Note: the PDK is modified. The flow below ran on ASAP7 with modified .lib files, in which the cells' delays, pin capacitances and power were randomly rescaled. The results are therefore not those of the original ASAP7. The other PDK files (.lef, .gds, wire RC) are unchanged.

==> config.mk <==
export PLATFORM = asap7
export DESIGN_NAME = w_pp_reader
export DESIGN_NICKNAME = d
export VERILOG_FILES = /design/src/rtl/w_pp_reader.sv
export SDC_FILE = /design/constraint.sdc
export NUM_CORES = 1
export LEC_CHECK = 0
export BUFFER_PORTS_ARGS = -buffer_cell BUFx2_ASAP7_75t_R
export CAP_MARGIN = 30
export CORE_MARGIN = 1.5
export CORE_UTILIZATION = 49
export CORNER = WC
export CTS_BUF_LIST = BUFx16f_ASAP7_75t_R
export CTS_CLUSTER_DIAMETER = 15
export DETAILED_ROUTE_END_ITERATION = 7
export PLACE_DENSITY = 0.77
export RECOVER_POWER = 100
export SETUP_SLACK_MARGIN = 40.0
export SYNTH_ARGS = -nofsm -noshare
export SYNTH_HDL_FRONTEND = slang
export SYNTH_SLANG_ARGS = --single-unit
export WC_NLDM_LIB_FILES = /design/modified/asap7sc7p5t_AO_RVT_SS_nldm_211120.lib /design/modified/asap7sc7p5t_INVBUF_RVT_SS_nldm_220122.lib /design/modified/asap7sc7p5t_OA_RVT_SS_nldm_211120.lib /design/modified/asap7sc7p5t_SIMPLE_RVT_SS_nldm_211120.lib /design/modified/asap7sc7p5t_SEQ_RVT_SS_nldm_220123.lib
==> constraint.sdc <==
# times in ps, capacitances in fF
create_clock -name clk -period 505 [get_ports clk]
set_clock_uncertainty 15 [all_clocks]
set_input_delay 50.5 -clock clk [delete_from_list [all_inputs] [get_ports clk]]
set_output_delay 50.5 -clock clk [all_outputs]
set_load 2 [all_outputs]
==> src/rtl/w_pp_reader.sv <==
// w_pp_reader: read-side sequencer for the West ping-pong buffer.
// It waits for a full bank and replays it COL_Y times toward the matmul cores
// through a 2-entry skid FIFO. It then hands the bank back to the writer and
// moves to the other bank.
module w_pp_reader #(
   parameter  int unsigned WIDTH         = 16,
   parameter  int unsigned CHUNK_SIZE    = 4,
   parameter  int unsigned NUM_CORES_A   = 2,
   parameter  int unsigned NUM_CORES_B   = 2,
   parameter  int unsigned COL_X         = 4,
   parameter  int unsigned TOTAL_INPUT_W = 2,
   parameter  int unsigned COL_Y         = 4,
   localparam int unsigned MODULE_WIDTH  = WIDTH * CHUNK_SIZE * NUM_CORES_A * NUM_CORES_B,
   localparam int unsigned TOTAL_DEPTH   = COL_X * TOTAL_INPUT_W,
   localparam int unsigned ADDR_WIDTH    = $clog2(TOTAL_DEPTH),
   localparam int unsigned PASS_WIDTH    = $clog2(COL_Y)
) (
   input  logic                    clk,
   input  logic                    rst_n,
   input  logic [1:0]              bank_full_i,
   output logic [1:0]              bank_release_o,
   output logic                    rd_en_o,
   output logic                    rd_bank_o,
   output logic [ADDR_WIDTH-1:0]   rd_addr_o,
   input  logic [MODULE_WIDTH-1:0] rd_data_i,
   output logic [MODULE_WIDTH-1:0] out_data_o,
   output logic                    out_valid_o,
   input  logic                    out_ready_i,
   output logic                    out_last_o,
   output logic [PASS_WIDTH-1:0]   out_pass_o,
   output logic                    busy_o
);

   localparam logic [1:0] IDLE    = 2'd0;
   localparam logic [1:0] READ    = 2'd1;
   localparam logic [1:0] DRAIN   = 2'd2;
   localparam logic [1:0] RELEASE = 2'd3;

   logic [1:0]              state_q, state_nxt;
   logic                    cur_q;
   logic [ADDR_WIDTH-1:0]   addr_q;
   logic [PASS_WIDTH-1:0]   pass_q;
   logic                    inflight_q;
   logic [PASS_WIDTH-1:0]   ifl_pass_q;
   logic                    ifl_last_q;
   logic [MODULE_WIDTH-1:0] fifo_data_q [2];
   logic [PASS_WIDTH-1:0]   fifo_pass_q [2];
   logic                    fifo_last_q [2];
   logic                    wr_ptr_q, rd_ptr_q;
   logic [1:0]              count_q;
   logic [1:0]              release_q;
   logic                    busy_q;
   logic                    pop, issue, addr_end, pass_end;

   // Handshake and read-issue decode: a read may be issued only if the FIFO
   // can still absorb it after this cycle's pop.
   assign addr_end    = (addr_q == ADDR_WIDTH'(TOTAL_DEPTH - 1));
   assign pass_end    = (pass_q == PASS_WIDTH'(COL_Y - 1));
   assign out_valid_o = (count_q != 2'd0);
   assign pop         = out_valid_o & out_ready_i;
   assign issue       = (state_q == READ) &&
                        ((3'(count_q) + 3'(inflight_q)) < (3'd2 + 3'(pop)));

   assign rd_en_o        = issue;
   assign rd_bank_o      = cur_q;
   assign rd_addr_o      = addr_q;
   assign out_data_o     = fifo_data_q[rd_ptr_q];
   assign out_pass_o     = out_valid_o ? fifo_pass_q[rd_ptr_q] : '0;
   assign out_last_o     = out_valid_o & fifo_last_q[rd_ptr_q];
   assign bank_release_o = release_q;
   assign busy_o         = busy_q;

   // State register
   always_ff @(posedge clk or negedge rst_n) begin
      if (!rst_n) state_q <= IDLE;
      else        state_q <= state_nxt;
   end

   // Next-state logic
   always_comb begin
      state_nxt = state_q;
      case (state_q)
         IDLE:    if (bank_full_i[cur_q]) state_nxt = READ;
         READ:    if (issue && addr_end && pass_end) state_nxt = DRAIN;
         DRAIN:   if ((count_q == 2'd0) && !inflight_q) state_nxt = RELEASE;
         RELEASE: state_nxt = IDLE;
         default: state_nxt = IDLE;
      endcase
   end

   // Bank pointer flips once the current bank has been handed back
   always_ff @(posedge clk or negedge rst_n) begin
      if (!rst_n)                  cur_q <= 1'b0;
      else if (state_q == RELEASE) cur_q <= ~cur_q;
   end

   // Address/pass counters advance only on an issued read
   always_ff @(posedge clk or negedge rst_n) begin
      if (!rst_n) begin
         addr_q <= '0;
         pass_q <= '0;
      end else if (issue) begin
         if (addr_end) begin
            addr_q <= '0;
            pass_q <= pass_end ? '0 : pass_q + PASS_WIDTH'(1);
         end else begin
            addr_q <= addr_q + ADDR_WIDTH'(1);
         end
      end
   end

   // In-flight read tracking; tags travel alongside the one-cycle read latency
   always_ff @(posedge clk or negedge rst_n) begin
      if (!rst_n) begin
         inflight_q <= 1'b0;
         ifl_pass_q <= '0;
         ifl_last_q <= 1'b0;
      end else begin
         inflight_q <= issue;
         if (issue) begin
            ifl_pass_q <= pass_q;
            ifl_last_q <= addr_end;
         end
      end
   end

   // 2-entry output FIFO, written with returning read data
   always_ff @(posedge clk or negedge rst_n) begin
      if (!rst_n) begin
         for (int i = 0; i < 2; i++) begin
            fifo_data_q[i] <= '0;
            fifo_pass_q[i] <= '0;
            fifo_last_q[i] <= 1'b0;
         end
         wr_ptr_q <= 1'b0;
         rd_ptr_q <= 1'b0;
         count_q  <= 2'd0;
      end else begin
         if (inflight_q) begin
            fifo_data_q[wr_ptr_q] <= rd_data_i;
            fifo_pass_q[wr_ptr_q] <= ifl_pass_q;
            fifo_last_q[wr_ptr_q] <= ifl_last_q;
            wr_ptr_q              <= ~wr_ptr_q;
         end
         if (pop) rd_ptr_q <= ~rd_ptr_q;
         case ({inflight_q, pop})
            2'b10:   count_q <= count_q + 2'd1;
            2'b01:   count_q <= count_q - 2'd1;
            default: count_q <= count_q;
         endcase
      end
   end

   // Registered status outputs, decoded from the next state
   always_ff @(posedge clk or negedge rst_n) begin
      if (!rst_n) begin
         release_q <= 2'b00;
         busy_q    <= 1'b0;
      end else begin
         busy_q    <= (state_nxt != IDLE);
         release_q <= (state_nxt == RELEASE) ? (cur_q ? 2'b10 : 2'b01) : 2'b00;
      end
   end

endmodule

==> asap7_excerpts/config.mk <==
# Excerpt of asap7/config.mk
# A value set with ?= is a default, which the design's own settings replace.
export DONT_USE_CELLS          = *x1p*_ASAP7* *xp*_ASAP7*
export DONT_USE_CELLS          += SDF* ICG*
export IO_PLACER_H             ?= M4
export IO_PLACER_V             ?= M5
export PLACE_DENSITY ?= 0.60
export MIN_ROUTING_LAYER       ?= M2
export MIN_CLK_ROUTING_LAYER   ?= M4
export MAX_ROUTING_LAYER       ?= M7
==> asap7_excerpts/tech.lef <==
# Excerpt of asap7/lef/asap7_tech_1x_201209.lef
LAYER M2
  TYPE ROUTING ;
  DIRECTION HORIZONTAL ;
  WIDTH 0.018 ;
  PITCH 0.045 0.036 ;
END M2
LAYER M3
  TYPE ROUTING ;
  DIRECTION VERTICAL ;
  PITCH 0.036 ;
  WIDTH 0.018 ;
END M3
LAYER M4
  TYPE ROUTING ;
  DIRECTION HORIZONTAL ;
  PITCH 0.048 ;
  WIDTH 0.024 ;
END M4
LAYER M5
  TYPE ROUTING ;
  DIRECTION VERTICAL ;
  PITCH 0.048 ;
  WIDTH 0.024 ;
END M5
LAYER M6
  TYPE ROUTING ;
  DIRECTION HORIZONTAL ;
  PITCH 0.064 ;
  WIDTH 0.032 ;
END M6
LAYER M7
  TYPE ROUTING ;
  DIRECTION VERTICAL ;
  PITCH 0.064 ;
  WIDTH 0.032 ;
  TYPE ROUTING ;
  DIRECTION VERTICAL ;
END M7
# Excerpt of asap7/lef/asap7sc7p5t_28_R_1x_220121a.lef
SITE asap7sc7p5t
  CLASS CORE ;
  SIZE 0.054 BY 0.270 ;
END asap7sc7p5t
==> asap7_excerpts/setRC.tcl <==
# Excerpt of asap7/setRC.tcl
# kohm/um and fF/um, for estimates until the routed wires are extracted.
set_layer_rc -layer M2 -resistance 4.62311E-02 -capacitance 1.84542E-01
set_layer_rc -layer M3 -resistance 3.63251E-02 -capacitance 1.53955E-01
set_layer_rc -layer M4 -resistance 2.03083E-02 -capacitance 1.89434E-01
set_layer_rc -layer M5 -resistance 1.93005E-02 -capacitance 1.71593E-01
set_layer_rc -layer M6 -resistance 1.18619E-02 -capacitance 1.76146E-01
set_layer_rc -layer M7 -resistance 1.25311E-02 -capacitance 1.47030E-01
set_wire_rc -signal -resistance 3.23151E-02 -capacitance 1.73323E-01
set_wire_rc -clock -resistance 5.13971E-02 -capacitance 1.44549E-01
==> asap7_excerpts/modified/cells.lib <==
/* Modified .lib (not the original ASAP7 values) */
/* An excerpt, not the whole library; the values are the modified ones that the flow read. Cells:
   for some kinds of gate, the type with the most instances after synthesis (run 1). Some cells of
   the worst setup path after layout (run 1) are included. Some of that path's arcs have their delay
   table, with only the index points near the path's slews and loads. Where several tables fit an
   arc's edges, the slowest sets its delay; tables that set no delay on this path are left out. The
   other tables are samples, cut to their first index points. All files have the units and
   conditions of the first. Everything else is left out. */
/* /design/modified/asap7sc7p5t_AO_RVT_SS_nldm_211120.lib (modified) */
library (asap7sc7p5t_AO_RVT_SS_nldm_211120) {
  delay_model : table_lookup;
  capacitive_load_unit (1,ff);
  leakage_power_unit : "1pW";
  time_unit : "1ps";
  voltage_unit : "1V";
  nom_voltage : 0.63;
  lu_table_template (delay_template_7x7_x1) {
    variable_1 : input_net_transition;
    variable_2 : total_output_net_capacitance;
  }
  power_lut_template (power_template_7x7_x1) {
    variable_1 : input_transition_time;
    variable_2 : total_output_net_capacitance;
  }
  cell (AO21x1_ASAP7_75t_R) {
    area : 0.08748;
    leakage_power () {
      value : 606.317;
    }
    pin (Y) {
      direction : output;
      function : "(A1 * A2) + (B)";
      timing () {
        related_pin : "A1";
        timing_sense : positive_unate;
        timing_type : combinational;
        cell_rise (delay_template_7x7_x1) {
          index_1 ("5, 10");
          index_2 ("0.72, 1.44");
          values ( \
            "23.3039, 28.2628", \
            "24.4964, 29.4583" \
          );
        }
      }
      internal_power () {
        related_pin : "B";
        when : "(!A1 * !A2)";
        rise_power (power_template_7x7_x1) {
          index_1 ("5, 10");
          index_2 ("0.72, 1.44, 2.88");
          values ( \
            "0.0842187, 0.0869815, 0.0890929", \
            "0.0817792, 0.0846489, 0.0869598" \
          );
        }
      }
    }
    pin (A1) {
      direction : input;
      capacitance : 0.41675;
    }
    pin (A2) {
      direction : input;
      capacitance : 0.427884;
    }
    pin (B) {
      direction : input;
      capacitance : 0.428604;
    }
  }
}
/* /design/modified/asap7sc7p5t_INVBUF_RVT_SS_nldm_220122.lib (modified) */
library (asap7sc7p5t_INVBUF_RVT_SS_nldm_211120) {
  lu_table_template (delay_template_7x7_x1) {
    variable_1 : input_net_transition;
    variable_2 : total_output_net_capacitance;
  }
  cell (BUFx2_ASAP7_75t_R) {
    area : 0.0729;
    leakage_power () {
      value : 697.783;
    }
    pin (Y) {
      direction : output;
      function : "A";
      timing () {
        related_pin : "A";
        timing_sense : positive_unate;
        timing_type : combinational;
        cell_rise (delay_template_7x7_x1) {
          index_1 ("20, 40");
          index_2 ("1.44, 2.88");
          values ( \
            "43.0517, 50.6454", \
            "52.8509, 60.4741" \
          );
        }
      }
    }
    pin (A) {
      direction : input;
      capacitance : 0.45585;
    }
  }
  cell (BUFx6f_ASAP7_75t_R) {
    area : 0.1458;
    pin (Y) {
      direction : output;
      function : "A";
      timing () {
        related_pin : "A";
        timing_sense : positive_unate;
        timing_type : combinational;
        cell_fall (delay_template_7x7_x1) {
          index_1 ("40, 80, 160, 320");
          index_2 ("5.76, 11.52, 23.04, 46.08");
          values ( \
            "56.2985, 64.3856, 78.7272, 106.15", \
            "71.2574, 79.827, 94.4994, 121.938", \
            "91.0572, 100.223, 115.485, 143.227", \
            "116.341, 126.534, 142.635, 170.742" \
          );
        }
      }
    }
    pin (A) {
      direction : input;
      capacitance : 1.00732;
    }
  }
  cell (INVx1_ASAP7_75t_R) {
    area : 0.04374;
    leakage_power () {
      value : 367.722;
    }
    pin (Y) {
      direction : output;
      function : "!A";
      timing () {
        related_pin : "A";
        timing_sense : negative_unate;
        timing_type : combinational;
        cell_rise (delay_template_7x7_x1) {
          index_1 ("5, 10, 20");
          index_2 ("0.72, 1.44");
          values ( \
            "10.9296, 16.0856", \
            "12.8761, 18.0676", \
            "16.731, 22.0317" \
          );
        }
      }
    }
    pin (A) {
      direction : input;
      capacitance : 0.71767;
    }
  }
}
/* /design/modified/asap7sc7p5t_OA_RVT_SS_nldm_211120.lib (modified) */
library (asap7sc7p5t_OA_RVT_SS_nldm_211120) {
  lu_table_template (delay_template_7x7_x1) {
    variable_1 : input_net_transition;
    variable_2 : total_output_net_capacitance;
  }
  cell (OA21x2_ASAP7_75t_R) {
    area : 0.10206;
    leakage_power () {
      value : 1572.28;
    }
    pin (Y) {
      direction : output;
      function : "(A1 * B) + (A2 * B)";
      timing () {
        related_pin : "B";
        timing_sense : positive_unate;
        timing_type : combinational;
        when : "(A1 * !A2)";
        cell_rise (delay_template_7x7_x1) {
          index_1 ("10, 20, 40");
          index_2 ("1.44, 2.88");
          values ( \
            "48.4484, 57.0068", \
            "52.1522, 60.7271", \
            "59.4775, 68.0473" \
          );
        }
      }
    }
    pin (A1) {
      direction : input;
      capacitance : 0.436054;
    }
    pin (A2) {
      direction : input;
      capacitance : 0.461485;
    }
    pin (B) {
      direction : input;
      capacitance : 0.451867;
    }
  }
}
/* /design/modified/asap7sc7p5t_SIMPLE_RVT_SS_nldm_211120.lib (modified) */
library (asap7sc7p5t_SIMPLE_RVT_SS_nldm_211120) {
  lu_table_template (delay_template_7x7_x1) {
    variable_1 : input_net_transition;
    variable_2 : total_output_net_capacitance;
  }
  power_lut_template (power_template_7x7_x1) {
    variable_1 : input_transition_time;
    variable_2 : total_output_net_capacitance;
  }
  cell (AND3x1_ASAP7_75t_R) {
    area : 0.08748;
    leakage_power () {
      value : 949.914;
    }
    pin (Y) {
      direction : output;
      function : "(A * B * C)";
      timing () {
        related_pin : "A";
        timing_sense : positive_unate;
        timing_type : combinational;
        cell_rise (delay_template_7x7_x1) {
          index_1 ("5, 10, 20");
          index_2 ("0.72, 1.44");
          values ( \
            "45.6318, 53.9329", \
            "47.3543, 55.6065", \
            "51.3026, 59.579" \
          );
        }
      }
    }
    pin (A) {
      direction : input;
      capacitance : 0.619995;
    }
    pin (B) {
      direction : input;
      capacitance : 0.57758;
    }
    pin (C) {
      direction : input;
      capacitance : 0.576688;
    }
  }
  cell (NAND2x1_ASAP7_75t_R) {
    area : 0.08748;
    leakage_power () {
      value : 632.338;
    }
    pin (Y) {
      direction : output;
      function : "(!A) + (!B)";
      timing () {
        related_pin : "A";
        timing_sense : negative_unate;
        timing_type : combinational;
        cell_rise (delay_template_7x7_x1) {
          index_1 ("40, 80, 160");
          index_2 ("0.72, 1.44");
          values ( \
            "22.7197, 27.336", \
            "30.6761, 36.9767", \
            "41.6729, 50.3172" \
          );
        }
      }
    }
    pin (A) {
      direction : input;
      capacitance : 0.980393;
    }
    pin (B) {
      direction : input;
      capacitance : 0.979911;
    }
  }
  cell (NOR2x1_ASAP7_75t_R) {
    area : 0.08748;
    leakage_power () {
      value : 852.094;
    }
    pin (Y) {
      direction : output;
      function : "(!A * !B)";
      timing () {
        related_pin : "A";
        timing_sense : negative_unate;
        timing_type : combinational;
        cell_rise (delay_template_7x7_x1) {
          index_1 ("5, 10");
          index_2 ("0.72, 1.44, 2.88");
          values ( \
            "12.8291, 17.1072, 25.57", \
            "14.3307, 18.6405, 27.1381" \
          );
        }
      }
      internal_power () {
        related_pin : "B";
        rise_power (power_template_7x7_x1) {
          index_1 ("5, 10");
          index_2 ("0.72, 1.44, 2.88");
          values ( \
            "0.145041, 0.147152, 0.148311", \
            "0.141152, 0.143684, 0.145802" \
          );
        }
      }
    }
    pin (A) {
      direction : input;
      capacitance : 0.893195;
    }
    pin (B) {
      direction : input;
      capacitance : 0.907871;
    }
  }
  cell (OR5x1_ASAP7_75t_R) {
    area : 0.11664;
    leakage_power () {
      value : 349.184;
    }
    pin (Y) {
      direction : output;
      function : "(A) + (B) + (C) + (D) + (E)";
      timing () {
        related_pin : "A";
        timing_sense : positive_unate;
        timing_type : combinational;
        cell_rise (delay_template_7x7_x1) {
          index_1 ("5, 10");
          index_2 ("0.72, 1.44, 2.88");
          values ( \
            "34.1911, 41.5237, 55.2217", \
            "36.7792, 44.1186, 57.8339" \
          );
        }
      }
    }
    pin (A) {
      direction : input;
      capacitance : 0.487889;
    }
    pin (B) {
      direction : input;
      capacitance : 0.439086;
    }
    pin (C) {
      direction : input;
      capacitance : 0.437526;
    }
    pin (D) {
      direction : input;
      capacitance : 0.438819;
    }
    pin (E) {
      direction : input;
      capacitance : 0.476387;
    }
  }
  cell (TIEHIx1_ASAP7_75t_R) {
    area : 0.04374;
    leakage_power () {
      value : 0.473978;
    }
    pin (H) {
      direction : output;
      function : "1";
    }
  }
  cell (XNOR2x2_ASAP7_75t_R) {
    area : 0.16038;
    leakage_power () {
      value : 2197.57;
    }
    pin (Y) {
      direction : output;
      function : "(A * B) + (!A * !B)";
      timing () {
        related_pin : "A";
        timing_sense : positive_unate;
        timing_type : combinational;
        when : "B";
        cell_rise (delay_template_7x7_x1) {
          index_1 ("5, 10");
          index_2 ("1.44, 2.88, 5.76");
          values ( \
            "37.382, 44.2809, 56.201", \
            "38.9334, 45.8347, 57.7559" \
          );
        }
      }
    }
    pin (A) {
      direction : input;
      capacitance : 0.730775;
    }
    pin (B) {
      direction : input;
      capacitance : 0.695621;
    }
  }
}
/* /design/modified/asap7sc7p5t_SEQ_RVT_SS_nldm_220123.lib (modified) */
library (asap7sc7p5t_SEQ_RVT_SS_nldm_220123) {
  lu_table_template (delay_template_7x7) {
    variable_1 : input_net_transition;
    variable_2 : total_output_net_capacitance;
  }
  power_lut_template (passive_power_template_7x1) {
    variable_1 : input_transition_time;
  }
  cell (DFFASRHQNx1_ASAP7_75t_R) {
    area : 0.37908;
    leakage_power () {
      value : 1761.93;
    }
    pin (QN) {
      direction : output;
      function : "IQN";
      timing () {
        related_pin : "CLK";
        timing_sense : non_unate;
        timing_type : rising_edge;
        cell_fall (delay_template_7x7) {
          index_1 ("10, 20, 40");
          index_2 ("2.88, 5.76");
          values ( \
            "148.05, 176.8", \
            "153.206, 181.969", \
            "162.886, 191.629" \
          );
        }
      }
    }
    pin (CLK) {
      direction : input;
      capacitance : 0.520778;
      internal_power () {
        when : "(!D * !RESETN * !SETN * !QN)";
        rise_power (passive_power_template_7x1) {
          index_1 ("5, 10");
          values ( \
            "0.191041, 0.189626" \
          );
        }
      }
    }
    pin (D) {
      direction : input;
      capacitance : 0.633373;
    }
    pin (RESETN) {
      direction : input;
      capacitance : 0.84483;
    }
    pin (SETN) {
      direction : input;
      capacitance : 1.23169;
    }
    ff (IQN,IQNN) {
      clear : "!SETN";
      clocked_on : "CLK";
      next_state : "!D";
      preset : "!RESETN";
    }
  }
}
The following results are with the modified .lib, not the original.
# After elaboration in Yosys (flattened, before gate mapping)
# Index checks and enable logic that the tools add are counted.
# word_totals
out_inout_bits,268
register_bits,537
wordCells,86
inputBits,261
# op_classes
eq_ne,8
add_sub_neg,6
n_lt_le_gt_ge,5
bitwise,7
n_mux,30
n_reduce_logical,12
# op_table
operator,count
$mux 256,4
$bwmux 512,1
$demux 256 s1,1
$mux 2,11
$eq 2x2->1 const B,5
$pmux 2 s4,1
$mux 1,6
$reduce_bool 2->1,3
$logic_and 1x1->1,5
$add 2x1->2 const B,2
$bwmux 4,1
$eq 2x1->1 const B,2
$ge 2x2->1 const B,2
$logic_not 2->1,2
$not 1->2,2
$pmux 2 s2,1
$add 2x1->3,1
$add 2x1->3 const A,1
$add 3x1->3 const B,1
$eq 3x3->1 const B,1
$lt 3x3->1,1
$mux 3,1
$not 1->1,3
$and 1x1->1,2
8 further kinds,8

# Longest topological paths before layout
# Gate-level depths: netlist (run 1).
# logic_depth
ltp_word,11
ltp_mapped,9
ltp_nobuf,4

# Least setup slack after synthesis (run 1)
# Ideal clock, no wire load.
# synth_path
kind,reg-to-reg
startpoint,register inflight_q
endpoint,register fifo_data_q[275] in the netlist's numbering
arrival_ps,484.1
synth_period_minus_slack_ps,546.2
setup_time_ps,47.1
n_path_buf,5
t_required_ps,442.9
setup_slack_ps,-41.2
path_stages_with_launch,9
cell_sequence,DFFASRHQNx1 -> BUFx12f -> INVx5 -> AND2x4 -> BUFx12f -> BUFx4f -> BUFx6f -> AO21x1 -> BUFx6f
# synth_lines
element,line_no,rtl
"start, declared",43,logic inflight_q;
"start signal, assigned",119,inflight_q <= issue;
"end signal, assigned by index",140,fifo_data_q[wr_ptr_q] <= rd_data_i;
"end, declared",46,logic [MODULE_WIDTH-1:0] fifo_data_q [2];

# Worst setup path after layout (run 1)
# layout_path
startpoint,register rd_ptr_q
endpoint,output port out_data_o[36]
# layout_via
elab_chain_len,4
# layout_rtl
element,line_no,rtl
"start, declared",49,"logic wr_ptr_q, rd_ptr_q;"
"start signal, assigned",145,if (pop) rd_ptr_q <= ~rd_ptr_q;
$not 1->2 (not written as such),67,assign out_data_o = fifo_data_q[rd_ptr_q];
$mux 256 (not written as such) (3 in series),67,
"end, declared",26,"output logic [MODULE_WIDTH-1:0] out_data_o,"
# No other way between the ends. The select of a mux whose other input is x is not followed.

# Use of the excerpt's cells after synthesis (run 1)
# synth_cells_by_type
lib_cell,count,area_um2
DFFASRHQNx1,537,203.566
AO21x1,513,44.877
NOR2x1,509,44.527
BUFx2,426,31.055
INVx1,274,11.985
NAND2x1,270,23.620
OA21x2,268,27.352
BUFx6f,213,31.055
XNOR2x2,8,1.283
AND3x1,7,0.612
OR5x1,1,0.117
TIEHIx1,1,0.044
other types (16),78,11.897
total,3105,431.991

# Worst setup path after layout (run 1), arc by arc
# Extracted parasitics: loads include the wires, and delays are computed at the effective capacitance, not at the whole load.
# layout_path_start
kind,reg-to-output
launch_clk_at_ps,154.7
# layout_path_arcs
lib_cell,arc,edge_in_out,input_wire_delay_ps,in_slew_ps,output_load_fF,cell_delay_ps,out_arrival_ps
DFFASRHQNx1,CLK to QN,rise to fall,0.0,31.4,2.92,159.1,313.8
BUFx6f,A to Y,fall to fall,0.2,84.8,22.03,90.8,404.8
BUFx6f,A to Y,fall to fall,7.3,76.3,21.16,87.0,499.1
NAND2x1,A to Y,fall to rise,6.9,73.3,1.02,31.8,537.8
OA21x2,B to Y,rise to rise,0.2,33.4,1.03,54.6,592.5
BUFx2,A to Y,rise to rise,0.2,27.4,2.82,53.8,646.5
# layout_path_end
arrival_ps,647.0
t_required_ps,439.5
setup_slack_ps,-207.5

The following results are with the modified .lib, not the original.
==> results of run 1 <==
-- path summary, 6_finish.rpt --
| check | start | to | slack, ps | cells after the start |
|---|---|---|---|---|
| min reg2reg | fifo_pass_q[3] | fifo_pass_q[3] | 99 | 1 |
| min in group asynchronous | rst_n | fifo_data_q[497] | 130 | 4 |
| min | rd_data_i[221] | fifo_data_q[221] | 23 | 5 |
| max | rd_ptr_q | out_data_o[36] | -207 | 5 |
| max in group asynchronous | rst_n | fifo_data_q[186] | 67 | 4 |
| max reg2reg | wr_ptr_q | fifo_data_q[60] | -76 | 5 |
-- cell type report --
class	instances	area (µm²)	area share, %
flip-flops and latches	537	204	39.4
well taps	273	7.96	1.54
clock inverters	25	1.34	0.260
tie cells	537	23.5	4.54
inverters	275	12.1	2.34
clock buffers	37	11.9	2.30
repair buffers	1439	111	21.5
multi-input cells	1601	145	28.1
-- per-layer routing --
layer | up-vias | wire, µm
M3 | 2650 | 4970
M2 | 16400 | 3210
M7 | - | 0
M4 | 433 | 1560
M6 | 0 | 1
M1 | 11300 | -
M5 | 8 | 449
-- metrics by stage --
step	hold slack, ps	cell area [µm²]	util [%]
detailed placement	67.0	448	51.3
finish	22.5	517	59.2
global route	14.2	517	59.2
floorplan	-4.05	465	-
global placement	67.5	448	51.3
CTS	9.18	517	59.3
-- kinds of logic (layout without fill, tap and decap cells) --
| logic type | Yosys count | in the layout | synth area share [%] |
|---|---|---|---|
| xor gates and xnor gates | 9 | 9 | 0.334 |
| and+or+nand+nor | 800 | 800 | 16.3 |
| DFF | 537 | 537 | 47.1 |
| AOI/OAI and AO/OA | 792 | 792 | 17.0 |
| other | 1 | 537 | 0.0101 |
| buffers and inverters | 966 | 1776 | 19.2 |
-- repair_timing --
item                                    in CTS  in global routing
setup buffers                                2                  0
endpoints found under the setup margin     774                790
hold buffers                               774                  0
endpoints found under the hold margin      553                  0
gates cloned                                 0                  0
-- registers in the layout, indices dropped and copies added, names as in the netlist --
register	cells
fifo_data_q	512
fifo_pass_q	4
rd_addr_o	3
bank_release_o	2
count_q	2
fifo_last_q	2
ifl_pass_q	2
pass_q	2
state_q	2
busy_o	1
ifl_last_q	1
inflight_q	1
rd_bank_o	1
rd_ptr_q	1
wr_ptr_q	1
-- cells in the mapped netlist, drive strengths merged --
cell type  instances
AND2               6
AND3               7
AND4               2
AND5               1
AO21             513
AOI21              5
BUF              691
DFFASRHQN        537
INV              275
NAND2            270
NAND3              1
NOR2             510
OA21             268
OA211              4
OAI21              2
OR3                1
OR4                1
OR5                1
TIEHI              1
XNOR2              8
XOR2               1
-- worst min-delay path, cell delays in order --
cell and delay [ps]:
BUFx2 33, BUFx2 39, BUFx2 40, BUFx2 41, AO21x1 31
-- power groups by stage --
stage | clock network (mW) | logic (mW) | registers (mW)
after global routing | 0.704 | 3.35 | 1.96
final | 0.668 | 3.19 | 1.93
after floorplan | 0 | 3.36 | 1.88
after global placement | 0 | 3.03 | 1.93
after detailed placement | 0 | 3.06 | 1.93
after CTS | 0.675 | 3.14 | 1.92
==> flow_metrics.env, run 1 <==
export IMPL_track_usage_pct=11.2
export IMPL_worstPathCellList="BUFx6f > BUFx6f > NAND2x1 > OA21x2 > BUFx2"
export IMPL_synthDistinctLibCells=28
export IMPL_sequentialPowerShare_pct=33.3
export IMPL_power_frac_comb_pct=55.2
export IMPL_use_m2_pct=24.9
export IMPL_layout_drive_gt1_share_pct=39.9
export IMPL_start_util_pct=49.5
export IMPL_cts_sinks=537
export IMPL_die_height_um=32.7
export IMPL_crit_type="reg2out"
export IMPL_areaGrowthSynthToFinish_pct=19.6
export IMPL_slew_headroom_pct=-86.9
export IMPL_worstMarginPinSlew_ps=598
export IMPL_dp_hpwl_mm=6.76
export IMPL_fmax_mhz=1400
export IMPL_boundaryPins=529
export IMPL_design_core_area_um2=872
export IMPL_cts_root_buf="BUFx16f"
export IMPL_cts_clk_slew_worst_paths_ps=33
export IMPL_yosys_area_top_type_share_pct=47.1
export IMPL_routed_wl_mm=10.2
export IMPL_drc=0
export IMPL_p_int_mw=3.28
export IMPL_final_cell_mix="BUFx2, DFFASRHQNx1, TIEHIx1"
export IMPL_p_clk_share_pct=11.5
export IMPL_tns_ps=-68844
export IMPL_yosysWarningCount=1
export IMPL_synth_top_area_cell="DFFASRHQNx1"
export IMPL_crit_family="buffers and inverters"
export IMPL_path_buf_inv=3
export IMPL_slowest_stage="DFFASRHQNx1"
export IMPL_p_sw_share_pct=43.3
export IMPL_first_iter_violations=924
export IMPL_diodes=0
export IMPL_grt_pass1_wl_mm=15.7
export IMPL_port_buffers=528
export IMPL_ant_nets=0
export IMPL_p_leak_nw=2140
export IMPL_grt_m4_usage_pct=4.03
export IMPL_timing_critical_path_fanout_max=26
export IMPL_dp_cells=3886
export IMPL_timing_max_cap_violations=0
export IMPL_min_period_over_period_pct=141
export IMPL_via_per_inst=6.52
export IMPL_ys_seq_elements=537
export IMPL_slowest_delay_ps=159
export IMPL_hold_viol=0
export IMPL_die_area_mm2=0.00107
export IMPL_instances_no_fill=4724
export IMPL_syn_cell_area_um2=432
export IMPL_setup_violations=734
export IMPL_ys_seq_area_share_pct=47.1
export IMPL_grt_pass1_vias=29000
export IMPL_worstHoldPathType="in2reg"
export IMPL_crit_path_frequent_cell="BUFx6f"
export IMPL_crit_path_start_kind="flip-flop"
export IMPL_layout_commonest_cell="BUFx2"
export IMPL_pre_cts_ws_ps=-30.8
export IMPL_gp_congestion=0.579
export IMPL_die_width_um=32.7
export IMPL_grtUsagem3_pct=23.1
export IMPL_fin_nets=4688
export IMPL_power_density_mw_per_mm2=11200
export IMPL_setup_ws_ps=-207
export IMPL_clockBufferDepth=3
export IMPL_drtPass1Iterations=4
export IMPL_crit_arrival_ps=647
export IMPL_cts_tree="done"
export IMPL_grt_max_degree=53
export IMPL_nFillCells=3677
export IMPL_switching_power_mw=2.51
export IMPL_grt_overflow=0
export IMPL_num_rows=109
export IMPL_clkLatencyLatePin_ps=158
export IMPL_violations="slew limit, setup timing"
export IMPL_wire_per_inst_um=2.16
export IMPL_vias=30800
export IMPL_slew_violations=370
export IMPL_ir_drop_mv=3.90
export IMPL_numCtsBuffers=36
export IMPL_grt_busiest_layer="M2"
export IMPL_end_kind="output pin"
export IMPL_cts_htree_levels=2
export IMPL_p_total_mw=5.79
export IMPL_synth_area_top_cells="DFFASRHQNx1, AO21x1, NOR2x1"
export IMPL_rsz0062_at_grt="true"
export IMPL_status="finished, violations left"
export IMPL_layout_min_cycle_time_ps=712
export IMPL_critPathRequiredTime_ps=440
export IMPL_synthCells=3105
export IMPL_syn_mean_instance_area_um2=0.139
(Power assumes the default switching activity.)
==> run 2, diff against run 1 <==
- PLACE_DENSITY: 0.77 -> 0.74
- clock period: 505 -> 730 ps (I/O delays scaled with it)
The following results are with the modified .lib, not the original.
==> flow_metrics.env, run 2 (same netlist as run 1, synthesis figures left out) <==
export IMPL_min_period_over_period_pct=99.8
export IMPL_grt_max_degree=67
export IMPL_track_usage_pct=10.5
export IMPL_ant_nets=0
export IMPL_crit_family="buffers and inverters"
export IMPL_layout_drive_gt1_share_pct=38.3
export IMPL_num_rows=109
export IMPL_hold_viol=0
export IMPL_critPathRequiredTime_ps=831
export IMPL_reg2reg_to="fifo_data_q[493]"
export IMPL_crit_type="reg2reg"
export IMPL_worstPathCellList="BUFx2 > INVx1 > AND2x4 > BUFx6f > BUFx3 > AO21x1 > BUFx2"
export IMPL_reg2reg_from="inflight_q"
export IMPL_fin_nets=4518
export IMPL_slowest_delay_ps=148
export IMPL_via_per_inst=6.48
export IMPL_largest_reg_flops=512
export IMPL_cts_root_buf="BUFx16f"
export IMPL_path_buf_inv=5
export IMPL_worstMarginPinSlew_ps=645
export IMPL_slew_headroom_pct=-102
export IMPL_worstHoldStart="rd_data_i[4]"
export IMPL_layout_commonest_cell="BUFx2"
export IMPL_start_util_pct=49.5
export IMPL_clockBufferDepth=3
export IMPL_grt_overflow=0
export IMPL_routed_wl_mm=9.71
export IMPL_layout_min_cycle_time_ps=728
export IMPL_gp_congestion=0.569
export IMPL_hold_end="fifo_data_q[4]"
export IMPL_numCtsBuffers=37
export IMPL_cts_clk_slew_worst_paths_ps=32
export IMPL_boundaryPins=529
export IMPL_holdPathStages=4
export IMPL_timing_critical_path_fanout_max=33
export IMPL_r2r_setup_slack_ps=2
export IMPL_status="finished, violations left"
export IMPL_slew_violations=509
export IMPL_end_kind="flip-flop"
export IMPL_crit_arrival_ps=830
export IMPL_nFillCells=3971
export IMPL_grt_pass1_vias=27500
export IMPL_first_iter_violations=668
export IMPL_drtPass1Iterations=4
export IMPL_reg2reg_depth=7
export IMPL_design_core_area_um2=872
export IMPL_wire_per_inst_um=2.13
export IMPL_die_width_um=32.7
export IMPL_final_cell_mix="BUFx2, DFFASRHQNx1, TIEHIx1"
export IMPL_vias=29500
export IMPL_power_density_mw_per_mm2=8090
export IMPL_violations="slew limit"
export IMPL_timing_max_cap_violations=0
export IMPL_cts_tree="done"
export IMPL_p_total_mw=4.17
export IMPL_p_leak_nw=2180
export IMPL_clkLatencyLatePin_ps=155
export IMPL_rsz0062_at_grt="true"
export IMPL_cts_htree_levels=2
export IMPL_crit_path_frequent_cell="BUFx2"
export IMPL_die_height_um=32.7
export IMPL_slowest_stage="DFFASRHQNx1"
export IMPL_die_area_mm2=0.00107
export IMPL_diodes=0
export IMPL_setup_violations=0
export IMPL_ir_drop_mv=2.46
export IMPL_cts_sinks=537
export IMPL_areaGrowthSynthToFinish_pct=19.5
export IMPL_fmax_mhz=1370
export IMPL_crit_path_start_kind="flip-flop"
export IMPL_grt_pass1_wl_mm=14.8
export IMPL_dp_hpwl_mm=6.37
export IMPL_worstHoldPathType="in2reg"
export IMPL_port_buffers=528
export IMPL_top_register="fifo_data_q"
export IMPL_postLayoutCoreUtil_pct=59.2
export IMPL_drc=0
## run 2: changes by cell type in the layout (fill, tap and decap cells not counted), sizes merged
cell,delta
INV,-1
BUF,-171
## run 2: area by class of cell
class | count | area (µm²) | share of cell area, %
Sequential cell | 537 | 204 | 39.4
Multi-Input combinational cell | 1601 | 147 | 28.6
Timing Repair Buffer | 1268 | 109 | 21.0
Tie cell | 537 | 23.5 | 4.55
Inverter | 275 | 12.0 | 2.33
Clock buffer | 37 | 11.9 | 2.30
Tap cell | 273 | 7.96 | 1.54
Clock inverter | 24 | 1.15 | 0.223
## run 2: timing repair
action / in CTS / in global routing
cloned: 21 / 5
pin swaps: 28 / 6
setup buffers: 10 / 1
endpoints found under the hold margin: 552 / 0
endpoints found under the setup margin: 251 / 260
hold buffers: 624 / 0
## run 2: through the flow
stage / instance area (µm²) / hold WS, ps / std cells / setup slack, ps / TNS [ps]
after detailed placement: 440 / 98.4 / 3830 / 105 / 0
after floorplan: 455 / 18.5 / 3641 / 184 / 0
after CTS: 513 / 0.0226 / 4546 / 0.543 / 0
after global placement: 440 / 95.5 / 3830 / 115 / 0
final: 516 / 9.46 / 4552 / 1.60 / 0
after global routing: 516 / 1.46 / 4552 / -22.3 / -1736
## run 2: worst max-delay path by stage
stage                     from          endpoint  slack, ps  cells after the start
floorplan           inflight_q  fifo_data_q[275]        184                      8
finish              inflight_q  fifo_data_q[493]          2                      7
global placement    inflight_q   fifo_data_q[33]        115                      5
CTS                   rd_ptr_q     out_data_o[5]        0.5                      6
detailed placement  inflight_q  fifo_data_q[249]        105                      5
global route        inflight_q  fifo_data_q[493]        -22                      7
## run 2: worst reg2reg max path, stage delays in order, from the launching register on
cell	delay, ps
DFFASRHQNx1	148
BUFx2	68
INVx1	42
AND2x4	87
BUFx6f	84
BUFx3	142
AO21x1	63
BUFx2	40
## run 2: where the power goes
group / leakage, nW / internal, mW / switching, mW
clock network: 103 / 0.196 / 0.261
logic: 1530 / 1.16 / 1.22
registers: 549 / 1.05 / 0.281
total: 2180 / 2.41 / 1.76
## run 2: routing by layer
metal  routed length (µm)  up-vias  track usage [%]
M2                   3220    15900             23.9
M3                   4730     2233             21.6
M1                      -    11000                -
M7                      0        -                0
M4                   1300      413             3.37
M6                      0        0                0
M5                    459        4             2.88
==> run 3, diff against run 2 <==
- CORE_MARGIN: 1.5 -> unset
The following results are with the modified .lib, not the original.
==> flow_metrics.env, run 3 (same netlist as run 1, synthesis figures left out) <==
export IMPL_areaGrowthSynthToFinish_pct=21.9
export IMPL_violations="slew limit, setup timing"
export IMPL_numCtsBuffers=36
export IMPL_layout_drive_gt1_share_pct=39.6
export IMPL_crit_path_start_kind="flip-flop"
export IMPL_design_core_area_um2=872
export IMPL_die_area_mm2=0.00100
export IMPL_track_usage_pct=11.4
export IMPL_diodes=0
export IMPL_start_util_pct=49.5
export IMPL_drc=0
export IMPL_ant_nets=0
export IMPL_crit_type="reg2reg"
export IMPL_min_period_over_period_pct=100
export IMPL_hold_viol=0
export IMPL_slew_headroom_pct=-74.0
export IMPL_routed_wl_mm=9.90
export IMPL_holdPathStages=4
export IMPL_layout_min_cycle_time_ps=732
export IMPL_rsz0062_at_grt="true"
export IMPL_clockBufferDepth=3
export IMPL_grt_overflow=0
export IMPL_status="finished, violations left"
export IMPL_crit_path_frequent_cell="BUFx2"
export IMPL_top_register="fifo_data_q"
export IMPL_r2r_setup_slack_ps=-2
export IMPL_die_height_um=31.7
export IMPL_num_rows=109
export IMPL_grt_busiest_layer="M2"
export IMPL_via_per_inst=6.53
export IMPL_slowest_stage="BUFx4f"
export IMPL_whs_ps=9.70
export IMPL_worstHoldPathType="in2reg"
export IMPL_fmax_mhz=1370
export IMPL_die_width_um=31.7
export IMPL_ir_drop_mv=2.59
export IMPL_timing_max_cap_violations=0
export IMPL_setup_violations=1
export IMPL_cts_htree_levels=2
export IMPL_hold_end="fifo_data_q[64]"
export IMPL_port_buffers=528
export IMPL_slowest_delay_ps=152
export IMPL_tns_ps=-2.08
export IMPL_reg2reg_from="inflight_q"
export IMPL_grt_max_degree=57
export IMPL_grt_m4_usage_pct=3.58
export IMPL_crit_arrival_ps=836
export IMPL_p_leak_nw=2250
export IMPL_worstPathCellList="BUFx2 > BUFx2 > NOR2x1 > BUFx6f > BUFx4f > AO21x1 > BUFx2"
export IMPL_dp_hpwl_mm=6.06
export IMPL_fin_nets=4583
export IMPL_end_kind="flip-flop"
export IMPL_gp_congestion=0.569
export IMPL_drtPass1Iterations=5
export IMPL_worstMarginPinSlew_ps=557
export IMPL_cts_sinks=537
export IMPL_clkLatencyLatePin_ps=157
export IMPL_use_m2_pct=25.5
export IMPL_timing_critical_path_fanout_max=55
export IMPL_power_density_mw_per_mm2=8150
export IMPL_cts_clk_slew_worst_paths_ps=32
export IMPL_reg2reg_to="fifo_data_q[31]"
export IMPL_reg2reg_depth=7
export IMPL_first_iter_violations=793
export IMPL_grt_pass1_wl_mm=15.0
export IMPL_cts_tree="done"
export IMPL_setup_ws_ps=-2.08
export IMPL_cts_root_buf="BUFx16f"
export IMPL_final_cell_mix="BUFx2, DFFASRHQNx1, TIEHIx1"
export IMPL_grt_pass1_vias=28300
export IMPL_slew_violations=524
export IMPL_wl_m3_mm=4.97
export IMPL_vias=30100
export IMPL_wl_m4_mm=1.39
export IMPL_boundaryPins=529
export IMPL_largest_reg_flops=512
export IMPL_grtUsagem3_pct=24.0
export IMPL_m2_length_mm=3.11
export IMPL_layout_commonest_cell="BUFx2"
export IMPL_worstHoldStart="rd_data_i[64]"
export IMPL_critPathRequiredTime_ps=834
export IMPL_wire_per_inst_um=2.14
[run 3: repair_timing]
item,CTS,global route
endpoints found under the hold margin,544,0
pin swaps,15,24
hold buffers,678,0
setup buffers,18,0
gates cloned,33,5
endpoints found under the setup margin,237,261
[run 3: stage by stage]
| step | util, % | instances | setup WS, ps | cell area (µm²) | total power [mW] |
|---|---|---|---|---|---|
| final | 60.3 | 4617 | -2.08 | 526 | 4.29 |
| after global routing | 60.3 | 4617 | -23.5 | 526 | 4.45 |
| after CTS | 59.6 | 4612 | -7.16 | 520 | 4.16 |
| after detailed placement | 50.4 | 3823 | 109 | 440 | 3.38 |
| after global placement | 50.4 | 3823 | 113 | 440 | 3.36 |
| after floorplan | - | 3641 | 184 | 455 | 3.52 |
[run 3: cell type report]
type / instances / area [µm²]
fill: 3778 / 346
sequential: 537 / 204
multi-input combinational: 1601 / 148
timing repair buffer: 1334 / 118
tie: 537 / 23.5
inverter: 275 / 12.0
clock buffer: 37 / 11.9
tap: 273 / 7.96
clock inverter: 23 / 1.22
[run 3: how the worst max path moves through the flow]
stage | startpoint | endpoint | slack (ps)
after floorplan | inflight_q | fifo_data_q[275] | 184
after detailed placement | inflight_q | fifo_data_q[4] | 109
after global routing | rd_ptr_q | out_data_o[96] | -24
final | inflight_q | fifo_data_q[31] | -2
after CTS | rd_ptr_q | out_data_o[57] | -7
after global placement | inflight_q | fifo_data_q[31] | 113
[run 3: power by group]
| group | leakage (nW) | internal [mW] | total, mW | switching [mW] |
|---|---|---|---|---|
| clock | 104 | 0.196 | 0.464 | 0.268 |
| sequential | 549 | 1.05 | 1.34 | 0.289 |
| combinational | 1600 | 1.23 | 2.49 | 1.25 |
[run 3: worst max-delay path, delay by kind of cell, from the launching register on]
family	cells	cell delay [ps]
AOI/OAI and AO/OA	1	61
and+or+nand+nor	1	34
buffers and inverters	5	396
DFF	1	151
[run 3: per-layer routing]
layer,vias to the layer above,share of wire (%)
M1,11100,-
M2,16200,31
M3,2472,50
M4,416,14
M5,4,4.3
M6,0,0
M7,-,0
